`src/rtl/johnson_decoder.sv`:
```
// johnson_decoder
// Decodes Johnson (twisted-ring) code words into a binary position, flags
// illegal words and out-of-sequence words, and tracks lock to a running
// counter.
//
// Optional feature macro: JOHNSON_DEC_ERRCNT_EN (adds the err_cnt port).
//
// Ports:
//   clk      - clock, rising edge
//   rst      - asynchronous reset, active low
//   code     - Johnson code word
//   code_vld - code is sampled on a rising edge while high
//   idx      - binary position of the last legal word
//   idx_vld  - pulse: idx loaded from a legal word
//   ill_err  - pulse: sampled word is not a legal Johnson word
//   seq_err  - pulse: legal word that is not the successor of the previous one
//   locked   - high while the FSM is in LOCKED
//   err_cnt  - saturating error count (JOHNSON_DEC_ERRCNT_EN only)
//
// state   | meaning
// --------+-----------------------------------------------------------
// UNSYNC  | no run in progress; waiting for a legal word
// LOCKING | counting consecutive in-sequence words toward LOCK_N
// LOCKED  | LOCK_N consecutive in-sequence words seen; tracking counter
module johnson_decoder #(
    parameter int WIDTH  = 4,
    parameter int LOCK_N = 3,
    parameter int IW     = $clog2(2 * WIDTH)
) (
    input  logic             clk,
    input  logic             rst,
    input  logic [WIDTH-1:0] code,
    input  logic             code_vld,
    output logic [IW-1:0]    idx,
    output logic             idx_vld,
    output logic             ill_err,
    output logic             seq_err,
    output logic             locked
`ifdef JOHNSON_DEC_ERRCNT_EN
    ,
    output logic [7:0]       err_cnt
`endif
);

    localparam int RW = $clog2(LOCK_N + 1);
    localparam logic [IW:0]   TWO_W  = (IW + 1)'(2 * WIDTH);
    localparam logic [RW-1:0] RUN_LK = RW'(LOCK_N);

    typedef enum logic [1:0] {
        UNSYNC  = 2'd0,
        LOCKING = 2'd1,
        LOCKED  = 2'd2
    } state_t;

    state_t           state, state_nxt;
    logic [RW-1:0]    run, run_nxt;
    logic [WIDTH-1:0] prev, prev_nxt;
    logic             have_prev, have_prev_nxt;
    logic [IW-1:0]    idx_nxt;
    logic             idx_vld_nxt, ill_err_nxt, seq_err_nxt;

    logic [WIDTH-1:0] code_p1, inv, inv_p1, succ;
    logic             low_ok, high_ok, legal, in_seq;
    logic [IW:0]      pcnt, dec;

    // A legal word is either a run of ones anchored at bit 0 (x & (x+1) == 0)
    // or a run of ones anchored at the MSB (same test on the inverted word).
    assign code_p1 = code + WIDTH'(1);
    assign inv     = ~code;
    assign inv_p1  = inv + WIDTH'(1);
    assign low_ok  = ((code & code_p1) == '0);
    assign high_ok = ((inv & inv_p1) == '0);
    assign legal   = low_ok | high_ok;

    always_comb begin
        pcnt = '0;
        for (int i = 0; i < WIDTH; i++) begin
            pcnt = pcnt + {{IW{1'b0}}, code[i]};
        end
    end

    assign dec    = code[WIDTH-1] ? (TWO_W - pcnt) : pcnt;
    assign succ   = {prev[WIDTH-2:0], ~prev[WIDTH-1]};
    assign in_seq = have_prev && (code == succ);

    always_comb begin
        state_nxt     = state;
        run_nxt       = run;
        prev_nxt      = prev;
        have_prev_nxt = have_prev;
        idx_nxt       = idx;
        idx_vld_nxt   = 1'b0;
        ill_err_nxt   = 1'b0;
        seq_err_nxt   = 1'b0;

        if (code_vld) begin
            if (!legal) begin
                ill_err_nxt = 1'b1;
                state_nxt   = UNSYNC;
                run_nxt     = '0;
            end else begin
                idx_vld_nxt   = 1'b1;
                idx_nxt       = dec[IW-1:0];
                prev_nxt      = code;
                have_prev_nxt = 1'b1;
                // first legal word after reset has nothing to compare against
                seq_err_nxt   = have_prev && !in_seq;

                case (state)
                    UNSYNC: begin
                        run_nxt   = RW'(1);
                        state_nxt = (LOCK_N == 1) ? LOCKED : LOCKING;
                    end
                    LOCKING: begin
                        if (in_seq) begin
                            run_nxt   = run + RW'(1);
                            state_nxt = (run_nxt >= RUN_LK) ? LOCKED : LOCKING;
                        end else begin
                            run_nxt = RW'(1);
                        end
                    end
                    LOCKED: begin
                        if (!in_seq) begin
                            state_nxt = UNSYNC;
                            run_nxt   = '0;
                        end
                    end
                    default: begin
                        state_nxt = UNSYNC;
                        run_nxt   = '0;
                    end
                endcase
            end
        end
    end

    always_ff @(posedge clk or negedge rst) begin
        if (!rst) begin
            state     <= UNSYNC;
            run       <= '0;
            prev      <= '0;
            have_prev <= 1'b0;
            idx       <= '0;
            idx_vld   <= 1'b0;
            ill_err   <= 1'b0;
            seq_err   <= 1'b0;
        end else begin
            state     <= state_nxt;
            run       <= run_nxt;
            prev      <= prev_nxt;
            have_prev <= have_prev_nxt;
            idx       <= idx_nxt;
            idx_vld   <= idx_vld_nxt;
            ill_err   <= ill_err_nxt;
            seq_err   <= seq_err_nxt;
        end
    end

    assign locked = (state == LOCKED);

`ifdef JOHNSON_DEC_ERRCNT_EN
    always_ff @(posedge clk or negedge rst) begin
        if (!rst) begin
            err_cnt <= '0;
        end else if ((ill_err_nxt || seq_err_nxt) && (err_cnt != 8'hFF)) begin
            err_cnt <= err_cnt + 8'd1;
        end
    end
`endif

endmodule

```
`config.mk`:
```
export PLATFORM = asap7
export DESIGN_NAME = johnson_decoder
export DESIGN_NICKNAME = d
export VERILOG_FILES = /design/src/rtl/johnson_decoder.sv
export SDC_FILE = /design/constraint.sdc
export NUM_CORES = 1
export LEC_CHECK = 0
export ABC_CLOCK_PERIOD_IN_PS = 404
export BUFFER_PORTS_ARGS = -buffer_cell BUFx2_ASAP7_75t_R
export CAP_MARGIN = 20
export CORE_AREA = 1 1 6.2 6.4
export CORNER = WC
export DETAILED_ROUTE_END_ITERATION = 12
export DIE_AREA = 0 0 7.2 7.4
export PLACE_DENSITY = 0.72
export SETUP_SLACK_MARGIN = 20.0
export SYNTH_ARGS = -nofsm -noshare
export SYNTH_HDL_FRONTEND = slang
export SYNTH_SLANG_ARGS = --single-unit
```
`constraint.sdc`:
```
# times in ps, capacitances in fF
create_clock -name clk -period 404 [get_ports clk]
set_clock_uncertainty 20 [all_clocks]
set_input_delay 40.4 -clock clk [delete_from_list [all_inputs] [get_ports clk]]
set_output_delay 40.4 -clock clk [all_outputs]
set_load 5 [all_outputs]
```
== After elaboration in Yosys (flattened, before gate mapping) ==
Index checks and enable logic that the tools add are counted.

* $add $sub $neg: 7
* Equality and inequality tests: 5
* Magnitude comparators: 1
* Mux-type cells: 15
* Bitwise logic cells: 5
* Reduce and logical (&&, ||, !) cells: 9

{| class="wikitable"
|+ Operators by type and width
! kind !! count
|-
| 2-bit two-way mux || 6
|-
| 2-bit case mux with 3 select lines || 2
|-
| 4-bit by 1-bit adder with 4-bit output, second input constant || 2
|-
| 4-bit AND || 2
|-
| 4-bit logical NOT || 2
|-
| 1-bit two-way mux || 6
|-
| 3-bit inequality test, second input constant || 2
|-
| 4-bit == test || 1
|-
| 4-bit inverter || 1
|-
| 2-bit AND reduction || 2
|-
| 2-bit by 1-bit adder with 3-bit output || 1
|-
| 3-bit by 1-bit adder with 3-bit output || 1
|-
| 3-bit two-way mux || 1
|-
| 3-bit AND reduction || 1
|-
| 1-bit by 3-bit subtractor with 3-bit output, first input constant || 1
|-
| 1-bit by 1-bit adder with 2-bit output || 1
|-
| 2-bit by 1-bit adder with 2-bit output, second input constant || 1
|-
| 2-bit by 1-bit == test with 1-bit output, second input constant || 1
|-
| 2-bit == test, second input constant || 1
|-
| 2-bit greater-or-equal comparator, second input constant || 1
|-
| 1-bit logical AND || 2
|-
| 2-bit logical NOT || 1
|-
| 1-bit logical NOT || 1
|-
| 1-bit inverter || 1
|-
| 1-bit OR || 1
|}

* Output and inout bits: 7
* Bits in registers: 15
* Word-level logic and storage cells: 50
* Input bits: 7

== Depth between registers and ports, before layout ==
Gate-level depths: netlist (run 1).

* Word-level depth: 7
* Depth in mapped cells: 7
* Gate-level depth less buffers: 5

== Least setup slack after synthesis (run 1) ==
OpenSTA, ideal clock, no wires.

* Kind: register to register
* From: register idx[2] (netlist name)
* To: register run[0]
* Stages on the path, launching flop included: 7
* Data required time: 373.1 ps
* Period minus slack after synthesis: 431.1 ps
* Library setup time: 10.9 ps
* Arrival time: 400.2 ps
* Setup slack: -27.1 ps
* Cells stage by stage: DFFASRHQNx1 XOR2x2 OR5x2 AO22x1 AO21x1 AO32x1 BUFx3

{| class="wikitable"
|+ RTL lines
! item !! RTL line !! text
|-
| end signal, assigned || 149 || <nowiki>run <= run_nxt;</nowiki>
|-
| end, declared || 56 || <nowiki>logic [RW-1:0] run, run_nxt;</nowiki>
|}

==> results of run 1 <==
[synth_stat cells (3+ instances only)]
| cell | count | area share |
|---|---|---|
| OA21x2 | 5 | 0.039 |
| NAND2x1 | 8 | 0.053 |
| OAI22x1 | 3 | 0.033 |
| BUFx6f | 3 | 0.033 |
| XNOR2x1 | 3 | 0.040 |
| BUFx2 | 4 | 0.022 |
| INVx1 | 16 | 0.053 |
| OR3x1 | 4 | 0.027 |
| AND2x2 | 3 | 0.020 |
| AO21x1 | 4 | 0.027 |
| OA211x2 | 3 | 0.027 |
| AND3x1 | 3 | 0.020 |
| DFFASRHQNx1 | 14 | 0.40 |
[worst register-to-register path, stage delays in order (launching register included)]
cell         delay, ps
DFFASRHQNx1        102
XOR2x2              52
OR5x2               95
AO22x2              48
AO21x1              34
AO32x1              43
[flip-flops by register name, summed over array words and instances, names as in the netlist]
register   count
run            2
state          2
idx_vld        1
have_prev      1
idx            3
ill_err        1
seq_err        1
prev           3
[worst max-delay path by stage]
| stage | startpoint | endpoint | slack (ps) | depth (start not counted) |
|---|---|---|---|---|
| floorplan | idx[2] | run[0] | -14 | 6 |
| global placement | prev[2] | run[1] | 15 | 5 |
| detailed placement | prev[2] | run[0] | 11 | 5 |
| CTS | prev[1] | run[0] | 10 | 5 |
| global route | idx[2] | run[0] | 0.2 | 5 |
| finish | idx[2] | run[0] | 9 | 5 |
[power by group through the flow]
stage | Clock [mW] | Sequential (mW) | Combinational [mW]
3_5_place_dp | 0 | 0.0353 | 0.0293
4_1_cts | 0.0233 | 0.0345 | 0.0297
3_3_place_gp | 0 | 0.0352 | 0.0289
2_1_floorplan | 0 | 0.0351 | 0.0252
5_1_grt | 0.0243 | 0.0348 | 0.0318
6_report | 0.0230 | 0.0345 | 0.0304
[logic make-up (layout without fill, tap and decap cells)]
| logic type | count (synthesis) | count (layout) | share of synthesized area |
|---|---|---|---|
| AO/OA/AOI/OAI | 23 | 23 | 0.210 |
| XOR/XNOR | 7 | 7 | 0.0886 |
| buffers and inverters | 25 | 45 | 0.120 |
| flip-flops | 14 | 14 | 0.403 |
| other | 1 | 14 | 0.00332 |
| AND/OR/NAND/NOR | 25 | 25 | 0.175 |
[timing repair]
| action | 4_1_cts | 5_1_grt |
|---|---|---|
| pin swaps | 0 | 5 |
| setup endpoints to repair | 2 | 2 |
| setup buffers | 0 | 1 |
| hold endpoints to repair | 15 | 0 |
| hold buffers | 3 | 0 |
| resized for setup | 0 | 2 |
| gates cloned | 0 | 0 |
[routing by layer]
metal | GRT usage | vias up
M3 | 0.110 | 40
M2 | 0.108 | 507
M4 | 0.0200 | 6
M1 | - | 363
M6 | 0 | 0
M5 | 0.0251 | 0
M7 | 0 | -
[final cells by class]
cell class | count | area (sq um)
clock buffer | 4 | 0.394
fill | 146 | 10.1
inverter | 17 | 0.758
multi-input combinational | 55 | 6.25
sequential | 14 | 5.31
tap | 38 | 1.11
tie | 14 | 0.612
timing repair buffer | 24 | 1.76
[stage by stage]
stage | hold WS [ps] | cells | instance area, sq um | utilization | power, mW
final | 2.31 | 166 | 16.2 | 0.616 | 0.0879
after global routing | 3.21 | 166 | 16.2 | 0.616 | 0.0908
after CTS | 3.83 | 165 | 16.1 | 0.612 | 0.0875
after detailed placement | 39.3 | 158 | 15.5 | 0.588 | 0.0646
after global placement | 37.8 | 158 | 15.5 | 0.588 | 0.0641
after floorplan | -7.85 | 108 | 13.7 | - | 0.0603
==> flow_summary.yaml, run 1 <==
floorplanning:
  die_h_um: 7.40
  initial_core_util: 0.500
  die_w_um: 7.20
  core_area_sq_um: 26.3
  die_area_sq_um: 53.3
  rows: 19
  io_pins: 14
setup_path:
  worst_path_max_delay_cell: "DFFASRHQNx1"
  worstReg2RegStart: "idx[2]"
  crit_path_end_kind: "flop"
  r2r_setup_slack_ps: 9
  start_kind: "flop"
  worst-path-buf-inv: 0
  critical_path.cell_chain: "XOR2x2, OR5x2, AO22x2, AO21x1, AO32x1"
  crit_arrival_ps: 435
  critPathKind: "flop to flop"
  worstPathRequired_ps: 445
  r2r-end: "run[0]"
  crit_path_max_incr_delay_ps: 102
  worstPathMaxFanout: 4
  worst-r2r-cell-count: 5
  critPathTopFamily: "compound AO/OA/AOI/OAI gates"
timing:
  finalHoldViolCount: 0
  rsz0062_at_grt: "true"
  worst_slew_pin_slew_ps: 137
  slew_viol_final: 0
  relSlewSlack: 0.571
  fmax_mhz: 2530
  setup_viol: 0
  tns_ps: 0
  setup_slack_ps: 9.26
  timing.final.crit_period_ps: 395
  fin_crit_sh: 0.977
synthesis:
  ys_async_sr_fraction: 1.00
  syn_area_sq_um: 13.2
  yosysWarningCount: 1
  ys_seq_area_frac: 0.403
  synth-seq-cells: 14
  avgSynthCellArea_sq_um: 0.139
  syn_inst: 95
  synth_ff_type: "DFFASRHQNx1"
  synthDistinctLibCells: 29
power_and_ir_drop:
  max-vdd-ir-drop_v: 0.00247
  p_switching_mw: 0.0293
  p_per_area_nw_per_um2: 5420
  p_comb_frac: 0.346
  clkPwrFrac: 0.261
  p_int_mw: 0.0585
  power_frac_seq: 0.393
  leakagePower_nw: 142
  switching_share: 0.333
hold_path:
  hold_class: "input pin to asynchronous set/reset pin"
place:
  place_ws_ps: 11.3
  gp_congestion: 0.489
  port_buffers: 13
  dp_hpwl_um: 163
routing:
  m3_length_um: 109
  wl_m4_um: 19
  postRouteAntennaNets: 0
  dr.pass1.iters: 2
  wirelength_um: 212
  top_layer_used: "M5"
  vias_per_cell: 5.52
  routedWlPerCell_um: 1.28
  m2_length_um: 76
  drt_iter0_markers: 28
  vias: 916
  route.detailed.drc: 0
clocking:
  clkTransAtPathRegs_ps: 43
  clock_tree.root_cell: "BUFx2"
  ctsLongestPathBuffers: 2
  clock-sinks: 14
  clkLatencyLatePin_ps: 63
  cts_tree: "built"
  htreeDepth: 1
  numCtsBuffers: 3
global_routing:
  grt_pass1_vias: 845
  grt_max_degree: 15
  grt_overflow: 0
  grt.total_usage: 0.0536
  grt_pass1_wl_um: 351
job:
  maxCapViolCount: 0
layout:
  final_layout_size_suffix_gt1_frac: 0.398
  diodes: 0
  mostFrequentLayoutCell: "BUFx2"
  fin_nets: 136
  final_cell_mix: "26 x BUFx2, 16 x INVx1, 14 x DFFASRHQNx1, 14 x TIEHIx1, 8 x NAND2x1"
  syn_to_final_growth_pct: 23.0
outcome:
  status: "completed"
(Power assumes the default switching activity.)
==> run 2, diff against run 1 <==
Settings changed: PLACE_DENSITY 0.72 to 0.82.
==> run 2 against run 1 <==
  * Sequential share of layout area down 0.26 points
  * Cell area is 0.81% higher
  * Sequential power about the same
  * Clock power about the same
==> flow_summary.yaml, run 2 (synthesis gave the netlist of run 1 again) <==
outcome:
  status: "completed"
routing:
  vias: 913
  postRouteAntennaNets: 0
  wirelength_um: 221
  routedWlPerCell_um: 1.32
  dr.pass1.iters: 2
  drt_iter0_markers: 13
  vias_per_cell: 5.43
  route.detailed.drc: 0
floorplanning:
  die_w_um: 7.20
  die_area_sq_um: 53.3
  initial_core_util: 0.500
  core_area_sq_um: 26.3
  io_pins: 14
  die_h_um: 7.40
  rows: 19
timing:
  relSlewSlack: 0.566
  slew_viol_final: 0
  tns_ps: 0
  fin_crit_sh: 0.973
  setup_viol: 0
  rsz0062_at_grt: "true"
  finalHoldViolCount: 0
  worst_slew_pin_slew_ps: 139
  timing.final.crit_period_ps: 393
  fmax_mhz: 2540
  hold_slack_ps: 2.44
clocking:
  clkTransAtPathRegs_ps: 42
  clock-sinks: 14
  clock_tree.root_cell: "BUFx2"
  cts_tree: "built"
  htreeDepth: 1
  clkLatencyLatePin_ps: 63
  numCtsBuffers: 3
  ctsLongestPathBuffers: 2
power_and_ir_drop:
  p_switching_mw: 0.0298
  power_mw: 0.0891
  p_int_mw: 0.0592
  leakagePower_nw: 144
  power_frac_seq: 0.386
  p_per_area_nw_per_um2: 5460
  max-vdd-ir-drop_v: 0.00258
  clkPwrFrac: 0.261
  p_comb_frac: 0.353
  switching_share: 0.335
layout:
  nFillCells: 145
  mostFrequentLayoutCell: "BUFx2"
  final_layout_size_suffix_gt1_frac: 0.400
  reg_top3: "idx (3), prev (3)"
  final_cell_mix: "28 x BUFx2, 16 x INVx1, 14 x DFFASRHQNx1, 14 x TIEHIx1, 8 x NAND2x1"
  diodes: 0
  syn_to_final_growth_pct: 24.0
  fin_nets: 138
setup_path:
  worstPathRequired_ps: 417
  start_kind: "flop"
  crit_path_end_kind: "flop"
  crit_arrival_ps: 406
  critPathKind: "flop to flop"
  worstPathMaxFanout: 4
  r2r_setup_slack_ps: 11
global_routing:
  grt_pass1_vias: 890
  grt_overflow: 0
  grt_pass1_wl_um: 372
  grt_max_degree: 15
  grt.total_usage: 0.0561
  grt_util_m3: 0.123
  gr-usage-m4: 0.0200
  grt_busiest_layer: "M3"
  gr-usage-m2: 0.111
place:
  port_buffers: 13
  gp_congestion: 0.468
  dp_hpwl_um: 168
job:
  maxCapViolCount: 0
hold_path:
  hold_class: "input pin to asynchronous set/reset pin"
==> run 2: final timing paths <==
kind | startpoint | to | cells after the start
max | idx[2] | run[1] | 4
min | rst | run[1] | 3
min reg2reg | have_prev | have_prev | 1
max in group asynchronous | rst | idx[2] | 3
max reg2reg | idx[2] | run[1] | 4
min in group clk | code[2] | prev[2] | 2
==> run 2: final cells by class <==
type | count | area [sq um] | area share
Tie cell | 14 | 0.612 | 0.0375
Inverter | 17 | 0.758 | 0.0464
Clock buffer | 4 | 0.394 | 0.0241
Tap cell | 38 | 1.11 | 0.0679
Multi-Input combinational cell | 55 | 6.24 | 0.382
Timing Repair Buffer | 26 | 1.91 | 0.117
Sequential cell | 14 | 5.31 | 0.325
==> run 2: power by group through the flow <==
stage	clock [mW]	combinational, mW	sequential, mW
3_5_place_dp	0	0.0290	0.0353
6_report	0.0233	0.0314	0.0344
5_1_grt	0.0247	0.0330	0.0347
3_3_place_gp	0	0.0285	0.0352
2_1_floorplan	0	0.0252	0.0351
4_1_cts	0.0235	0.0305	0.0344
==> run 2: critical path: stages (launching register included) <==
cell,delay [ps]
DFFASRHQNx1,102
XOR2x2,50
OR5x2,94
OR4x2,74
OAI22x1,22
==> run 2: what timing repair did <==
action,CTS,global route
endpoints found under the setup margin,2,2
gates cloned,0,0
resized for setup,1,0
pin swaps,4,1
hold buffers,3,1
setup buffers,2,2
endpoints found under the hold margin,16,1
==> run 2: per-layer routing <==
layer,wire length (um),vias to the layer above
M7,0,-
M6,0,0
M5,6,0
M4,21,8
M3,121,48
M2,72,490
M1,-,367
==> run 2: per-stage QoR <==
step           instances  cell area (sq um)  worst slack (ps)   util
6_report             168               16.3              11.0  0.620
5_1_grt              168               16.3              1.17  0.620
4_1_cts              165               16.1              13.0  0.612
3_5_place_dp         156               15.3              10.2  0.583
3_3_place_gp         156               15.3              15.1  0.583
2_1_floorplan        108               13.7             -14.2      -
==> run 3, diff against run 2 <==
Settings changed: REMOVE_ABC_BUFFERS from default to 1.
==> run 3 against run 2 <==
  * Non-clock buffer count fell by 2
  * Highest routed layer unchanged
  * Cell count fell by 1.2%
  * Hold slack got worse by 0.13 ps
  * Largest power group unchanged
  * Global-route usage barely moved
  * Critical endpoint unchanged
  * First-iteration DRC count rose by 15%
  * Sequential power barely moved
  * Total power fell by 2.0%
  * Utilization fell by 0.55 points
==> flow_summary.yaml, run 3 (synthesis gave the netlist of run 1 again) <==
timing:
  fmax_mhz: 2520
  relSlewSlack: 0.566
  setup_slack_ps: 7.41
  setup_viol: 0
  tns_ps: 0
  hold_slack_ps: 2.32
  worst_slew_pin_slew_ps: 139
  fin_crit_sh: 0.982
  finalHoldViolCount: 0
  rsz0062_at_grt: "true"
  slew_viol_final: 0
  timing.final.crit_period_ps: 397
floorplanning:
  die_area_sq_um: 53.3
  core_area_sq_um: 26.3
  io_pins: 14
  die_w_um: 7.20
  initial_core_util: 0.500
  rows: 19
  die_h_um: 7.40
setup_path:
  critical_path.cell_chain: "XNOR2x1, OR5x2, BUFx3, OA21x2, OAI22x1"
  r2r-end: "run[1]"
  worst-path-buf-inv: 1
  worstPathRequired_ps: 415
  crit_path_end_kind: "flop"
  critPathKind: "flop to flop"
  worstReg2RegStart: "prev[1]"
  start_kind: "flop"
  r2r_setup_slack_ps: 7
  worstPathMaxFanout: 4
  crit_arrival_ps: 408
  worst-r2r-cell-count: 5
  crit_path_max_incr_delay_ps: 109
  worst_path_max_delay_cell: "DFFASRHQNx1"
  critPathTopFamily: "flip-flops"
global_routing:
  grt_pass1_wl_um: 366
  grt_pass1_vias: 927
  grt_overflow: 0
  grt_max_degree: 15
  grt.total_usage: 0.0560
routing:
  postRouteAntennaNets: 0
  dr.pass1.iters: 2
  route.detailed.drc: 0
  vias_per_cell: 5.54
  drt_iter0_markers: 15
  wirelength_um: 210
  vias: 920
  routedWlPerCell_um: 1.27
power_and_ir_drop:
  p_per_area_nw_per_um2: 5400
  leakagePower_nw: 141
  max-vdd-ir-drop_v: 0.00274
clocking:
  cts_tree: "built"
  ctsLongestPathBuffers: 2
  clkTransAtPathRegs_ps: 39
  clock_tree.root_cell: "BUFx2"
  clock-sinks: 14
  htreeDepth: 1
  clkLatencyLatePin_ps: 63
  numCtsBuffers: 3
layout:
  reg_top3: "idx (3), prev (3)"
  fin_nets: 136
  final_cell_count_no_fill: 166
  nFillCells: 155
  syn_to_final_growth_pct: 22.9
  final_cell_mix: "26 x BUFx2, 16 x INVx1, 14 x DFFASRHQNx1, 14 x TIEHIx1, 8 x NAND2x1"
  mostFrequentLayoutCell: "BUFx2"
  final_layout_size_suffix_gt1_frac: 0.391
  diodes: 0
place:
  port_buffers: 13
  place_ws_ps: 9.05
  dp_hpwl_um: 159
  gp_congestion: 0.484
  dp_cells: 157
hold_path:
  hold_class: "input pin to asynchronous set/reset pin"
outcome:
  status: "completed"
job:
  maxCapViolCount: 0
-- run 3: cell count changes in the layout (fill, tap and decap cells not counted) --
cell   previous run  this run
BUFx2            28        26
-- run 3: layer usage --
| layer | track usage | up-vias | wire (um) |
|---|---|---|---|
| M7 | 0 | - | 0 |
| M6 | 0 | 0 | 0 |
| M5 | 0.0268 | 0 | 8 |
| M4 | 0.0208 | 9 | 19 |
| M3 | 0.118 | 49 | 106 |
| M2 | 0.110 | 500 | 77 |
| M1 | - | 362 | - |
-- run 3: report_power, final --
group / internal [mW] / switching (mW) / leakage [nW]
Clock: 0.0124 / 0.0102 / 6.13
Combinational: 0.0148 / 0.0153 / 101
Sequential: 0.0312 / 0.00327 / 34.5
-- run 3: tightest hold or removal path, cell delays in order --
cell   delay [ps]
BUFx2          19
BUFx2          22
BUFx2          55
-- run 3: how the worst max path moves through the flow --
stage / to / from / slack, ps / cells past startpoint
final: run[1] / prev[1] / 7 / 5
after detailed placement: run[0] / prev[1] / 9 / 5
after global placement: run[1] / prev[0] / 15 / 5
after floorplan: run[0] / idx[2] / -2 / 5
after CTS: run[0] / prev[1] / 9 / 5
after global routing: run[0] / prev[1] / -0.7 / 5
-- run 3: through the flow --
stage | utilization | total power, mW | cell area [sq um]
5_1_grt | 0.615 | 0.0906 | 16.2
3_5_place_dp | 0.586 | 0.0643 | 15.4
2_1_floorplan | - | 0.0563 | 12.9
3_3_place_gp | 0.586 | 0.0638 | 15.4
6_report | 0.615 | 0.0873 | 16.2
4_1_cts | 0.612 | 0.0876 | 16.1
-- run 3: timing repair --
item / 4_1_cts / 5_1_grt
endpoints found under the setup margin: 2 / 2
gates resized for setup: 1 / 0
pin swaps: 5 / 0
hold endpoints to repair: 16 / 0
hold buffers: 4 / 0
setup buffers: 0 / 1
cloned: 0 / 0
-- run 3: cell type report --
class | count | area [sq um] | share of cell area
well taps | 38 | 1.11 | 0.0685
flip-flops and latches | 14 | 5.31 | 0.328
inverters | 17 | 0.758 | 0.0468
clock buffers | 4 | 0.394 | 0.0243
multi-input cells | 55 | 6.24 | 0.386
repair buffers | 24 | 1.76 | 0.109
tie cells | 14 | 0.612 | 0.0378
